### src/rtl/addsub_pkg.sv
// Shared constants for the add/subtract accumulator: FSM state encoding and op encoding.
package addsub_pkg;

    typedef logic [1:0] state_t;

    localparam logic [1:0] ST_IDLE = 2'd0;
    localparam logic [1:0] ST_ACC  = 2'd1;
    localparam logic [1:0] ST_DONE = 2'd2;

    localparam logic OP_ADD = 1'b0;
    localparam logic OP_SUB = 1'b1;

endpackage

### src/rtl/addsub_unit.sv
// Combinational add/subtract datapath: a + (b ^ {N{sub}}) + sub with unsigned
// carry-out and two's-complement overflow. Holds no state.
module addsub_unit #(
    parameter int N = 4
) (
    input  logic [N-1:0] a,
    input  logic [N-1:0] b,
    input  logic         sub,
    output logic [N-1:0] sum,
    output logic         cout,
    output logic         ovf
);

    logic [N-1:0] b_x_s;
    logic [N:0]   full_s;

    // Condition the second operand, add with sub as carry-in, derive flags
    always_comb begin
        b_x_s  = b ^ {N{sub}};
        full_s = {1'b0, a} + {1'b0, b_x_s} + {{N{1'b0}}, sub};
        sum    = full_s[N-1:0];
        cout   = full_s[N];
        // Overflow: both addends share a sign that the result does not
        ovf    = (a[N-1] == b_x_s[N-1]) && (full_s[N-1] != a[N-1]);
    end

endmodule

### src/rtl/addsub_accumulator.sv
// Burst add/subtract accumulator: start loads a burst length, operands are
// accumulated through a valid/ready handshake, result is offered with res_valid.
module addsub_accumulator
    import addsub_pkg::*;
#(
    parameter int N  = 4,
    parameter int LW = 4
) (
    input  logic          clk,
    input  logic          rst_n,
    input  logic          start,
    input  logic [LW-1:0] len,
    input  logic          in_valid,
    output logic          in_ready,
    input  logic [N-1:0]  operand,
    input  logic          op,
    output logic          res_valid,
    input  logic          res_ready,
    output logic [N-1:0]  acc,
    output logic          c_flag,
    output logic          v_flag
);

    state_t        state_r;
    state_t        state_n_s;
    logic [N-1:0]  acc_r;
    logic [N-1:0]  acc_n_s;
    logic          c_r;
    logic          c_n_s;
    logic          v_r;
    logic          v_n_s;
    logic [LW-1:0] count_r;
    logic [LW-1:0] count_n_s;
    logic          in_ready_r;
    logic          res_valid_r;

    logic          sub_s;
    logic          transfer_s;
    logic [N-1:0]  sum_s;
    logic          cout_s;
    logic          ovf_s;

    assign sub_s      = (op == OP_SUB);
    assign transfer_s = in_valid && in_ready_r;

    addsub_unit #(.N(N)) u_addsub_unit (
        .a    (acc_r),
        .b    (operand),
        .sub  (sub_s),
        .sum  (sum_s),
        .cout (cout_s),
        .ovf  (ovf_s)
    );

    // Next-state and datapath update selection
    always_comb begin
        state_n_s = state_r;
        acc_n_s   = acc_r;
        c_n_s     = c_r;
        v_n_s     = v_r;
        count_n_s = count_r;
        case (state_r)
            ST_IDLE: begin
                if (start) begin
                    acc_n_s   = {N{1'b0}};
                    c_n_s     = 1'b0;
                    v_n_s     = 1'b0;
                    count_n_s = len;
                    state_n_s = (len == {LW{1'b0}}) ? ST_DONE : ST_ACC;
                end else begin
                    state_n_s = ST_IDLE;
                end
            end
            ST_ACC: begin
                if (transfer_s) begin
                    acc_n_s   = sum_s;
                    c_n_s     = c_r | (cout_s ^ sub_s);
                    v_n_s     = v_r | ovf_s;
                    count_n_s = count_r - LW'(1);
                    state_n_s = (count_r == LW'(1)) ? ST_DONE : ST_ACC;
                end else begin
                    state_n_s = ST_ACC;
                end
            end
            ST_DONE: begin
                if (res_ready) begin
                    state_n_s = ST_IDLE;
                end else begin
                    state_n_s = ST_DONE;
                end
            end
            default: begin
                state_n_s = ST_IDLE;
            end
        endcase
    end

    // State, datapath and handshake registers; handshakes decode the next state
    always_ff @(posedge clk or negedge rst_n) begin
        if (!rst_n) begin
            state_r     <= ST_IDLE;
            acc_r       <= {N{1'b0}};
            c_r         <= 1'b0;
            v_r         <= 1'b0;
            count_r     <= {LW{1'b0}};
            in_ready_r  <= 1'b0;
            res_valid_r <= 1'b0;
        end else begin
            state_r     <= state_n_s;
            acc_r       <= acc_n_s;
            c_r         <= c_n_s;
            v_r         <= v_n_s;
            count_r     <= count_n_s;
            in_ready_r  <= (state_n_s == ST_ACC);
            res_valid_r <= (state_n_s == ST_DONE);
        end
    end

    assign in_ready  = in_ready_r;
    assign res_valid = res_valid_r;
    assign acc       = acc_r;
    assign c_flag    = c_r;
    assign v_flag    = v_r;

endmodule

### config.mk
export PLATFORM = ihp-sg13g2
export DESIGN_NAME = addsub_accumulator
export DESIGN_NICKNAME = d
export VERILOG_FILES = /design/src/rtl/addsub_pkg.sv /design/src/rtl/addsub_unit.sv /design/src/rtl/addsub_accumulator.sv
export SDC_FILE = /design/constraint.sdc
export NUM_CORES = 1
export LEC_CHECK = 0
export BUFFER_PORTS_ARGS = -buffer_cell sg13g2_buf_4
export CORE_AREA = 24 24 87 90
export CTS_BUF_LIST = sg13g2_buf_4 sg13g2_buf_8
export DETAILED_ROUTE_END_ITERATION = 8
export DIE_AREA = 0 0 111 114
export GPL_ROUTABILITY_DRIVEN = 0
export PLACE_DENSITY_LB_ADDON = 0.1
export REMOVE_ABC_BUFFERS = 1
export SETUP_SLACK_MARGIN = 0.02
export SLEW_MARGIN = 5
export SYNTH_ARGS = -nofsm -noshare
export SYNTH_HDL_FRONTEND = slang
export SYNTH_SLANG_ARGS = --single-unit
### constraint.sdc
create_clock -name clk -period 2.4 [get_ports clk]
set_clock_uncertainty 0.1 [all_clocks]
set_input_delay 0.24 -clock clk [delete_from_list [all_inputs] [get_ports clk]]
set_output_delay 0.24 -clock clk [all_outputs]
set_load 0.02 [all_outputs]
Word level (Yosys, flattened, before mapping):

Index checks and enable logic that the tools add are counted.

* bits in registers: 14
* logic and storage cells: 46

* $add $sub $neg: 3
* eq/ne operators: 9
* mux-type cells: 17
* bitwise gates (word level): 4
* reduce and logical (&&, ||, !) cells: 6

Operator list (number)
* 4-bit 2-to-1 mux: 4
* 4-bit case mux with 2 select lines: 2
* 2-bit 2-to-1 mux: 5
* 2-bit case mux with 3 select lines: 1
* 4-bit by 4-bit adder with 5-bit output: 1
* 5-bit by 1-bit adder with 5-bit output: 1
* 2-bit by 1-bit == test with 1-bit output (second input constant): 2
* 2-bit == test (second input constant): 2
* 4-bit by 1-bit == test with 1-bit output (second input constant): 1
* 4-bit zero test: 1
* 2-bit inequality test (second input constant): 2
* 1-bit case mux with 2 select lines: 2
* 4-bit by 1-bit subtractor with 4-bit output (second input constant): 1
* 4-bit XOR: 1
* 1-bit 2-to-1 mux: 3
* 3-bit AND reduction: 1
* 1-bit logical AND: 2
* 2-bit zero test: 1
* 1-bit OR: 2
* 2-bit nonzero test: 1
* 1-bit == test: 1
* 1-bit inequality test: 1
* 1-bit XOR: 1

Depth between registers and ports, before layout:

Gate-level depths: netlist (run 1).

* depth in word-level cells: 8
* mapped depth: 7

Cells and area by module:

From an unflattened synthesis (run 1), not the netlist that was laid out.

* cells, all modules: 164
* area total of the unflattened synthesis: 2102.6 um2

By module, submodules not included
* addsub_accumulator: times used 1, cells an instance 75, area each 1182.8 um2
* addsub_unit: times used 1, cells an instance 89, area each 919.8 um2

Worst setup path after synthesis (run 1):

OpenSTA, ideal clock, no wires.

* path kind: register to register
* start point: reg acc_r[0] (netlist: acc[0])
* end point: reg acc_r[3] (netlist: acc[3])
* data arrival time: 1222 ps
* setup slack: 953 ps
* stages on the path, launching flop included: 8
* path buffers: 0
* cells stage by stage: dfrbpq_1 > nand2b_2 > a21o_1 > nand4_1 > a221oi_1 > a21o_1 > xnor2_1 > o21ai_1

* word-level cells in the longest chain between the ends: 4

RTL lines
* start, declared: line addsub_accumulator.sv:26 `logic [N-1:0] acc_r;`
* start signal, assigned: line addsub_accumulator.sv:102 `acc_r <= {N{1'b0}};`
* start signal, assigned: line addsub_accumulator.sv:110 `acc_r <= acc_n_s;`
* 4-bit by 4-bit adder with 5-bit output: line addsub_unit.sv:20 `full_s = {1'b0, a} + {1'b0, b_x_s} + {{N{1'b0}}, sub};`
* 5-bit by 1-bit adder with 5-bit output: line addsub_unit.sv:20
* 4-bit 2-to-1 mux: line addsub_accumulator.sv:75 `if (transfer_s) begin`
* 4-bit case mux with 2 select lines: line addsub_accumulator.sv:62 `case (state_r)`

No other way between the ends. The select of a mux whose other input is x is not followed.
A chain may end at the register's enable or synchronous reset.

Worst setup path after layout (run 1):

Ends and elaborated chain as after synthesis.

==> impl_metrics.csv, run 1 <==
group,metric,value,unit
layout,finalNetCount,153,
layout,fillCellCount,226,
power_and_ir_drop,power_density,489,mW/mm^2
layout,area_taken_by_flip_flops_and_latches,588,sq um
synthesis,synth_cells,111,
route,detail_route.wl_per_cell,24.5,microns
synthesis,synth-seq-area-share,37.2,%
floorplanning,num_tap_cells,0,
sta,max_freq,601,MHz
synthesis,synthXorXnorAreaFrac,7.36,%
worst_setup_path,cp_data_required_time,2.35,ns
floorplanning,floorplan.core_area,0.00380,sq mm
global_route,grt_first_pass_wirelength,5590,microns
global_route,gr-total-overflow,0,
place,dp_hpwl,2710,microns
route,routed_length_on_metal3,1370,microns
global_route,grt_antenna_before_repair,0,
floorplanning,initial_utilization,41.5,%
synthesis,combinational_family_with_the_most_area_after_synthesis,"simple AND/OR/NAND/NOR gates",
worst_setup_path,master_of_the_slowest_instance_on_the_critical_path,"sg13g2_nand4_1",
route,dr.max_layer_used,"Metal4",
sta,final_period_minus_worst_setup_slack,1.66,ns
floorplanning,pin_count,22,
synthesis,yosys_most_used_dff,"sg13g2_dfrbpq_1",
worst_setup_path,critical_path_class,"register to register",
route,wire_length_the_detailed_router_placed_on_metal2,1860,microns
sta,finalMaxSlewViolations,0,
worst_setup_path,timing.critical_path.cells,"nand2b_2 > a21o_1 > nand4_1 > a221oi_1 > a21o_1 > xnor2_1 > o21ai_1",
run_status,status,"finished, final reports clean",
route,routed-via-count,891,
synthesis,synth_simple_gate_area_share,24.9,%
route,total_wire_length,3360,microns
layout,layoutNonFillerInstCount,137,
worst_setup_path,cp_common_cell,"sg13g2_a21o_1",
floorplanning,fp.dieW,111,microns
clock_tree,ctsResizeCount,0,
power_and_ir_drop,p_total,0.949,mW
worst_setup_path,reg2reg_setup_slack,0.74,ns
worst_setup_path,crit_path_max_incr_delay,0.32,ns
clock_tree,htree_levels,1,
synthesis,synthDominantAreaCellType,"sg13g2_dfrbpq_1",
worst_setup_path,timing.rr.end,"acc[3]$_DFFE_PN0P_",
synthesis,syn_area_per_cell,14.2,sq um
layout,antenna-diode-count,0,
worst_setup_path,worst-r2r-cell-count,7,
worst_setup_path,crit_path_end,"acc[3]$_DFFE_PN0P_",
power_and_ir_drop,worst_ir_drop_vdd,4.64,mV
sta,hold_violations,0,
sta,post-route-period-util,69.3,%
synthesis,synth_compound_area_share,22.9,%
layout,fraction_of_final_layout_cells_with_drive_strength_greater_than_1,19.7,%
clock_tree,cts_num_sinks,12,
worst_setup_path,worstSetupEndpointType,"register",
worst_setup_path,arrival,1.62,ns
route,drtAntennaViolNets,0,
clock_tree,cts_root_buffer,"sg13g2_buf_4",
route,drt_first_pass_iters,4,
synthesis,synth-seq-cells,12,
route,drc_errors,0,
worst_setup_path,critPathMaxFanout,7,
layout,multi_input_comb_area,927,sq um
synthesis,synth.area.top_cells,"sg13g2_dfrbpq_1 37%, sg13g2_a21o_1 5.6%, sg13g2_xnor2_1 5.5%",
clock_tree,post_cts_setup_buffer_count,0,
worst_setup_path,startpoint_of_the_most_critical_register_to_register_path,"acc[0]$_DFFE_PN0P_",
clock_tree,clock_network_latency_to_the_later_pin_of_the_worst_skew_pair,0.17,ns
clock_tree,holdBufCountCts,0,
global_route,grtUsageTotal,3.94,%
route,detailedRoute.firstIterationViolations,84,
synthesis,post-synth-top-count-cell,"sg13g2_dfrbpq_1",
synthesis,post_synthesis_instance_area,0.00158,sq mm
sta,finalSetupTns,0,ns
sta,setup_repair_after_global_routing_missed_its_margin,"no",
floorplanning,dieHeight,114,microns
synthesis,ys_top_cells_by_count,"12 x sg13g2_dfrbpq_1, 11 x sg13g2_nand2_1, 9 x sg13g2_inv_1, 9 x sg13g2_nor2_1",
sta,drv_fanout,0,
place,portBuffers,21,
worst_setup_path,critical_path.startpoint_type,"register",
route,vias_per_cell,6.50,
layout,synthToLayoutAreaGrowth,23.0,%
global_route,number_of_global_route_vias_before_repair,892,
place,pre_cts_ws,0.762,ns
worst_setup_path,critical_path.startpoint,"acc[0]$_DFFE_PN0P_",
hold_path,worst_hold_path_type,"input pin to async pin",
synthesis,synth_top_area_share,37.2,%
clock_tree,cts_buffers,3,
clock_tree,cts_tree,"done",
floorplanning,die_area,0.0127,sq mm
sta,worstMarginPinSlew,0.353,ns
floorplanning,num_rows,16,
synthesis,netlist-cell-type-count,27,
global_route,pin_count_of_the_biggest_net_entering_global_routing,9,
route,metal4WireLength,126,microns
clock_tree,clk_pin_slew_worst_paths,0.04,ns
sta,layout_setup_ws,0.737,ns
place,number_of_cells_after_detailed_placement,134,
clock_tree,clk_path_buf_depth,2,
synthesis,muxShareOfSynthArea,3.56,%
power_and_ir_drop,leakage,128,nW
run,drv.max_cap_violation_count,0,
sta,slew_headroom,85.9,%
sta,setup_violations,0,
synthesis,ys.warnings.count,1,
==> sequential cells by signal (all words and copies together) (netlist names) <==
| signal | cells |
|---|---|
| state_r | 1 |
| v_flag | 1 |
| acc | 4 |
| count_r | 4 |
| res_valid | 1 |
| c_flag | 1 |
==> cells by family (layout without fill, tap and decap cells) <==
family                 count (synthesis)  count (layout)
AO/OA/AOI/OAI                         33              33
XOR/XNOR                               8               8
buffers and inverters                 11              37
flip-flops                            12              12
multiplexers                           2               2
AND/OR/NAND/NOR                       45              45
==> metrics by stage <==
| step | instance area, sq um | hold slack, ns | utilization (%) |
|---|---|---|---|
| final | 1940 | 0.163 | 51.0 |
| after CTS | 1940 | 0.160 | 51.0 |
| after floorplan | 1560 | 0.190 | - |
| after global placement | 1900 | 0.194 | 49.9 |
| after global routing | 1940 | 0.161 | 51.0 |
| after detailed placement | 1900 | 0.194 | 49.9 |
==> routing by layer <==
| layer | up-vias | global-route usage, % |
|---|---|---|
| Metal5 | - | 0 |
| Metal4 | 0 | 0 |
| Metal3 | 24 | 5.48 |
| Metal2 | 402 | 11.1 |
| Metal1 | 465 | - |
==> how the worst min path moves through the flow <==
stage / to / slack (ns) / depth (start not counted)
3_3_place_gp: v_flag$_DFFE_PN0P_ / 0.19 / 2
3_5_place_dp: v_flag$_DFFE_PN0P_ / 0.19 / 2
6_report: acc[0]$_DFFE_PN0P_ / 0.16 / 1
2_1_floorplan: count_r[1]$_DFFE_PN0P_ / 0.19 / 2
5_1_grt: acc[1]$_DFFE_PN0P_ / 0.16 / 1
4_1_cts: acc[0]$_DFFE_PN0P_ / 0.16 / 1
==> critical path: cells and delay by family, from the launching register on <==
kind	cells	cell delay, ns
XOR/XNOR	1	0.10
AO/OA/AOI/OAI	4	0.62
AND/OR/NAND/NOR	2	0.47
flip-flops	1	0.27
==> power breakdown <==
group / switching [mW] / internal, mW
Sequential: 0.0604 / 0.395
Combinational: 0.211 / 0.198
Clock: 0.0384 / 0.0459
==> area by class of cell <==
class / instances / share of cell area [%]
clock buffers: 3 / 2.24
flip-flops and latches: 12 / 30.3
inverters: 9 / 2.52
repair buffers: 25 / 17.2
multi-input cells: 88 / 47.8
==> layout by cell type, fill, tap and decap left out, types with 2 or more instances in the layout <==
master	count
sg13g2_nand4_1	3
sg13g2_a21oi_1	8
sg13g2_buf_4	24
sg13g2_nand2_1	11
sg13g2_nand2b_1	2
sg13g2_xor2_1	2
sg13g2_inv_1	9
sg13g2_and2_1	2
sg13g2_nand3_1	5
sg13g2_o21ai_1	8
sg13g2_a22oi_1	5
sg13g2_a21o_1	7
sg13g2_nor3_1	4
sg13g2_buf_1	4
sg13g2_a221oi_1	4
sg13g2_nor2_1	9
sg13g2_nor2b_1	3
sg13g2_xnor2_1	6
sg13g2_dfrbpq_1	12
No activity file was read; power rests on OpenSTA's default activity.
==> run 2, diff against run 1 <==
- clock period: 2.4 -> 1.7 ns (I/O delays scaled with it)
==> run 2 against run 1 <==
Effect of this change: via count is 5.2% higher; critical path depth is 1 higher; sequential share of layout area is 0.47 points lower; routed wire length is 1.2% higher; non-clock buffer count is 4 higher; first-iteration DRC count is 3.6% higher; register-to-register slack worse by 0.52 ns; utilization is 0.81 points higher; largest cell class unchanged; largest power group unchanged.
==> impl_metrics.csv, run 2 (synthesis results as in run 1) <==
group,metric,value,unit
clock_tree,cts_root_buffer,"sg13g2_buf_4",
worst_setup_path,worstSetupEndpointType,"register",
power_and_ir_drop,seqPwrFrac,47.6,%
clock_tree,cts_tree,"done",
power_and_ir_drop,cellInternalPower,0.911,mW
route,drtAntennaViolNets,0,
route,routed-via-count,937,
route,total_wire_length,3400,microns
layout,fraction_of_final_layout_cells_with_drive_strength_greater_than_1,19.9,%
place,pre_cts_ws,0.179,ns
run,drv.max_cap_violation_count,0,
power_and_ir_drop,switching_share,33.0,%
global_route,grt_first_pass_wirelength,5530,microns
floorplanning,num_tap_cells,0,
floorplanning,fp.dieW,111,microns
power_and_ir_drop,power_density,690,mW/mm^2
layout,final_common_cell,"sg13g2_buf_4",
sta,hold_violations,0,
floorplanning,floorplan.core_area,0.00380,sq mm
run_status,status,"finished, final reports clean",
floorplanning,num_rows,16,
sta,worstMarginPinSlew,0.259,ns
sta,post-route-period-util,87.0,%
route,detailedRoute.firstIterationViolations,87,
power_and_ir_drop,comb_pwr_share,43.4,%
sta,drv_fanout,0,
route,drt_first_pass_iters,4,
hold_path,worst_hold_path_type,"input pin to async pin",
floorplanning,die_area,0.0127,sq mm
clock_tree,htree_levels,1,
global_route,pin_count_of_the_biggest_net_entering_global_routing,9,
clock_tree,cts_num_sinks,12,
power_and_ir_drop,p_sw,0.449,mW
sta,slew_headroom,89.7,%
route,detail_route.wl_per_cell,24.1,microns
sta,layout_setup_ws,0.220,ns
worst_setup_path,cp_data_required_time,1.64,ns
worst_setup_path,arrival,1.42,ns
worst_setup_path,critical_path.startpoint_type,"register",
power_and_ir_drop,worst_ir_drop_vdd,1.92,mV
route,drc_errors,0,
clock_tree,clk_path_buf_depth,2,
power_and_ir_drop,p_total,1.36,mW
sta,max_freq,676,MHz
global_route,number_of_global_route_vias_before_repair,873,
layout,synthToLayoutAreaGrowth,24.9,%
place,dp_hpwl,2750,microns
global_route,gr-total-overflow,0,
clock_tree,clk_pin_slew_worst_paths,0.04,ns
global_route,grtUsageTotal,3.93,%
worst_setup_path,critPathMaxFanout,7,
sta,finalSetupTns,0,ns
layout,finalNetCount,157,
power_and_ir_drop,leakage,125,nW
sta,setup_violations,0,
global_route,grt_antenna_before_repair,0,
sta,setup_repair_after_global_routing_missed_its_margin,"no",
sta,finalMaxSlewViolations,0,
layout,most_frequent_cells_in_the_layout,"24 x sg13g2_buf_4, 12 x sg13g2_dfrbpq_1, 11 x sg13g2_nand2_1, 9 x sg13g2_inv_1, 9 x sg13g2_nor2_1",
worst_setup_path,critical_path_class,"register to register",
clock_tree,cts_buffers,3,
clock_tree,clock_network_latency_to_the_later_pin_of_the_worst_skew_pair,0.17,ns
route,vias_per_cell,6.65,
place,portBuffers,21,
layout,antenna-diode-count,0,
sta,final_period_minus_worst_setup_slack,1.48,ns
power_and_ir_drop,share_clk_of_total_power,9.0,%
floorplanning,initial_utilization,41.5,%
floorplanning,pin_count,22,
floorplanning,dieHeight,114,microns
[run 2: cell count changes in the layout (fill, tap and decap cells not counted), sizes merged]
| cell | previous run | this run |
|---|---|---|
| buf | 28 | 32 |
[run 2: cell type report]
class                           instances  area, sq um
Fill cell                             229         1830
Multi-Input combinational cell         88          927
Sequential cell                        12          588
Timing Repair Buffer                   29          365
Inverter                                9         49.0
Clock buffer                            3         43.5
[run 2: per-stage QoR]
stage	area [sq um]	std cells	utilization, %	hold WS [ns]
2_1_floorplan	1560	109	-	0.167
3_3_place_gp	1910	135	50.1	0.193
3_5_place_dp	1910	135	50.1	0.197
4_1_cts	1950	138	51.2	0.0955
5_1_grt	1970	141	51.9	0.0961
6_report	1970	141	51.9	0.0972
[run 2: repair_timing]
item,in CTS,in global routing
hold buffers,0,0
hold endpoints to repair,0,0
endpoints found under the setup margin,0,2
resized for setup,0,0
setup buffers,0,3
[run 2: power groups by stage]
stage          Combinational [mW]  Clock [mW]  Sequential (mW)
2_1_floorplan               0.329           0            0.679
6_report                    0.590       0.122            0.648
3_3_place_gp                0.573           0            0.650
3_5_place_dp                0.581           0            0.654
4_1_cts                     0.582       0.126            0.650
5_1_grt                     0.655       0.135            0.666
[run 2: worst max-delay path, stage by stage, from the launching register on]
cell             delay, ns
sg13g2_dfrbpq_1       0.26
sg13g2_nand2b_2       0.14
sg13g2_a21o_1         0.12
sg13g2_nand4_1        0.15
sg13g2_buf_2          0.13
sg13g2_buf_1          0.08
sg13g2_a21o_1         0.11
sg13g2_mux4_1         0.18
sg13g2_o21ai_1        0.08
[run 2: path summary, 6_finish.rpt]
path / slack [ns] / cells past startpoint / end / startpoint
setup / recovery: 0.22 / 8 / v_flag$_DFFE_PN0P_ / acc[0]$_DFFE_PN0P_
hold / removal: 0.1 / 1 / acc[0]$_DFFE_PN0P_ / rst_n
setup reg to reg: 0.22 / 8 / v_flag$_DFFE_PN0P_ / acc[0]$_DFFE_PN0P_
hold reg to reg: 0.21 / 2 / v_flag$_DFFE_PN0P_ / v_flag$_DFFE_PN0P_
max in group asynchronous: 1.14 / 2 / res_valid$_DFF_PN0_ / rst_n
min in group clk: 0.10 / 3 / c_flag$_DFFE_PN0P_ / op
[run 2: metal layers]
layer	vias to the layer above	global-route usage [%]	routed length, microns
Metal4	0	0.347	147
Metal3	34	5.46	1410
Metal5	-	0	0
Metal2	435	10.7	1850
Metal1	468	-	-
==> run 3, diff against run 2 <==
- CELL_PAD_IN_SITES_DETAIL_PLACEMENT: default -> 1
- CELL_PAD_IN_SITES_GLOBAL_PLACEMENT: default -> 1
- CTS_BUF_LIST: sg13g2_buf_4 sg13g2_buf_8 -> sg13g2_buf_8
==> run 3 against run 2 <==
Effect of this change: design area grew 0.18%; critical endpoint unchanged; non-clock buffer count shrank 3; highest routed layer unchanged; first-iteration DRC count shrank 48%; cell count shrank 2.1%; combinational power grew 2%.
==> impl_metrics.csv, run 3 (synthesis results as in run 1) <==
group,metric,value,unit
run_status,status,"finished, final reports clean",
route,drt_first_pass_iters,4,
route,routed-via-count,852,
worst_setup_path,critical_path.startpoint_type,"register",
clock_tree,post_cts_setup_buffer_count,0,
place,portBuffers,21,
clock_tree,holdBufCountCts,0,
layout,final_common_cell,"sg13g2_buf_4",
power_and_ir_drop,leakage,114,nW
sta,setup_violations,0,
worst_setup_path,cp_data_required_time,1.59,ns
clock_tree,clk_path_buf_depth,2,
route,drtAntennaViolNets,0,
layout,fraction_of_final_layout_cells_with_drive_strength_greater_than_1,19.6,%
worst_setup_path,worstSetupEndpointType,"register",
sta,finalMaxSlewViolations,0,
sta,drv_fanout,0,
clock_tree,cts_num_sinks,12,
worst_setup_path,arrival,1.44,ns
clock_tree,clock_network_latency_to_the_later_pin_of_the_worst_skew_pair,0.12,ns
layout,antenna-diode-count,0,
route,detailedRoute.firstIterationViolations,45,
layout,multi_input_comb_area,927,sq um
power_and_ir_drop,worst_ir_drop_vdd,3.20,mV
global_route,grt_first_pass_wirelength,5980,microns
clock_tree,cts_buffers,3,
floorplanning,initial_utilization,41.5,%
layout,fillCellCount,276,
global_route,grtUsageTotal,4.26,%
worst_setup_path,worst-r2r-cell-count,7,
layout,finalNetCount,154,
global_route,grt_antenna_before_repair,0,
sta,worstMarginPinSlew,0.313,ns
worst_setup_path,critical_path_class,"register to register",
clock_tree,clk_pin_slew_worst_paths,0.03,ns
place,number_of_cells_after_detailed_placement,135,
run,drv.max_cap_violation_count,0,
sta,final_period_minus_worst_setup_slack,1.55,ns
hold_path,worst_hold_path_type,"input pin to async pin",
clock_tree,cts_tree,"done",
floorplanning,floorplan.core_area,0.00380,sq mm
global_route,number_of_global_route_vias_before_repair,925,
sta,hold_violations,0,
worst_setup_path,critPathMaxFanout,7,
sta,post-route-period-util,90.9,%
clock_tree,cts_root_buffer,"sg13g2_buf_8",
floorplanning,num_rows,16,
route,vias_per_cell,6.17,
route,total_wire_length,3750,microns
sta,setup_repair_after_global_routing_missed_its_margin,"no",
place,dp_hpwl,3080,microns
sta,fin_worst_hold_slack,0.145,ns
floorplanning,fp.dieW,111,microns
sta,finalSetupTns,0,ns
route,drc_errors,0,
power_and_ir_drop,power_density,728,mW/mm^2
floorplanning,pin_count,22,
floorplanning,dieHeight,114,microns
layout,most_frequent_cells_in_the_layout,"21 x sg13g2_buf_4, 12 x sg13g2_dfrbpq_1, 11 x sg13g2_nand2_1, 9 x sg13g2_inv_1, 9 x sg13g2_nor2_1",
layout,area_taken_by_flip_flops_and_latches,588,sq um
clock_tree,ctsResizeCount,0,
route,detail_route.wl_per_cell,27.2,microns
clock_tree,htree_levels,1,
layout,layoutNonFillerInstCount,138,
floorplanning,num_tap_cells,0,
global_route,gr-total-overflow,0,
layout,synthToLayoutAreaGrowth,25.2,%
sta,max_freq,647,MHz
sta,slew_headroom,87.5,%
global_route,pin_count_of_the_biggest_net_entering_global_routing,9,
power_and_ir_drop,p_total,1.44,mW
floorplanning,die_area,0.0127,sq mm
run 3: cell count changes in the layout (fill, tap and decap cells not counted):
cell          change
sg13g2_buf_2      -1
sg13g2_buf_1      -2
sg13g2_buf_8      +3
sg13g2_buf_4      -3
run 3: report_power, final:
group	switching [mW]	internal (mW)	total, mW
Clock	0.0634	0.130	0.193
Sequential	0.0875	0.560	0.647
Combinational	0.317	0.281	0.599
Total	0.468	0.971	1.44
run 3: critical path, stage by stage, from the launching register on:
cell,delay (ns)
sg13g2_dfrbpq_1,0.26
sg13g2_nand2b_2,0.14
sg13g2_a21o_1,0.12
sg13g2_nand4_1,0.29
sg13g2_nand2_2,0.13
sg13g2_nand3b_1,0.10
sg13g2_mux4_1,0.20
sg13g2_o21ai_1,0.08
run 3: per-stage QoR:
stage	instance area (sq um)	utilization [%]	setup WS, ns
2_1_floorplan	1560	-	0.253
3_3_place_gp	1910	50.1	0.240
3_5_place_dp	1910	50.1	0.162
4_1_cts	1980	52.0	0.141
5_1_grt	1980	52.0	0.0293
6_report	1980	52.0	0.154
run 3: final timing paths:
check                                    from              endpoint  slack, ns
min                                     rst_n  state_r[0]$_DFF_PN0_       0.15
max reg2reg                acc[0]$_DFFE_PN0P_    v_flag$_DFFE_PN0P_       0.15
max                        acc[0]$_DFFE_PN0P_    v_flag$_DFFE_PN0P_       0.15
min in group clk                           op    c_flag$_DFFE_PN0P_       0.15
min reg2reg                v_flag$_DFFE_PN0P_    v_flag$_DFFE_PN0P_       0.20
max in group asynchronous               rst_n    acc[1]$_DFFE_PN0P_       1.09
run 3: layout make-up:
cell class,count,share of cell area (%)
inverter,9,2.48
sequential,12,29.8
timing repair buffer,26,17.3
multi-input combinational,88,46.9
clock buffer,3,3.58
run 3: metal layers:
layer / global-route usage, % / vias to the layer above / wire [microns]
Metal1: - / 460 / -
Metal2: 11.7 / 388 / 2250
Metal3: 6.11 / 4 / 1480
Metal4: 0 / 0 / 16
Metal5: 0 / - / 0
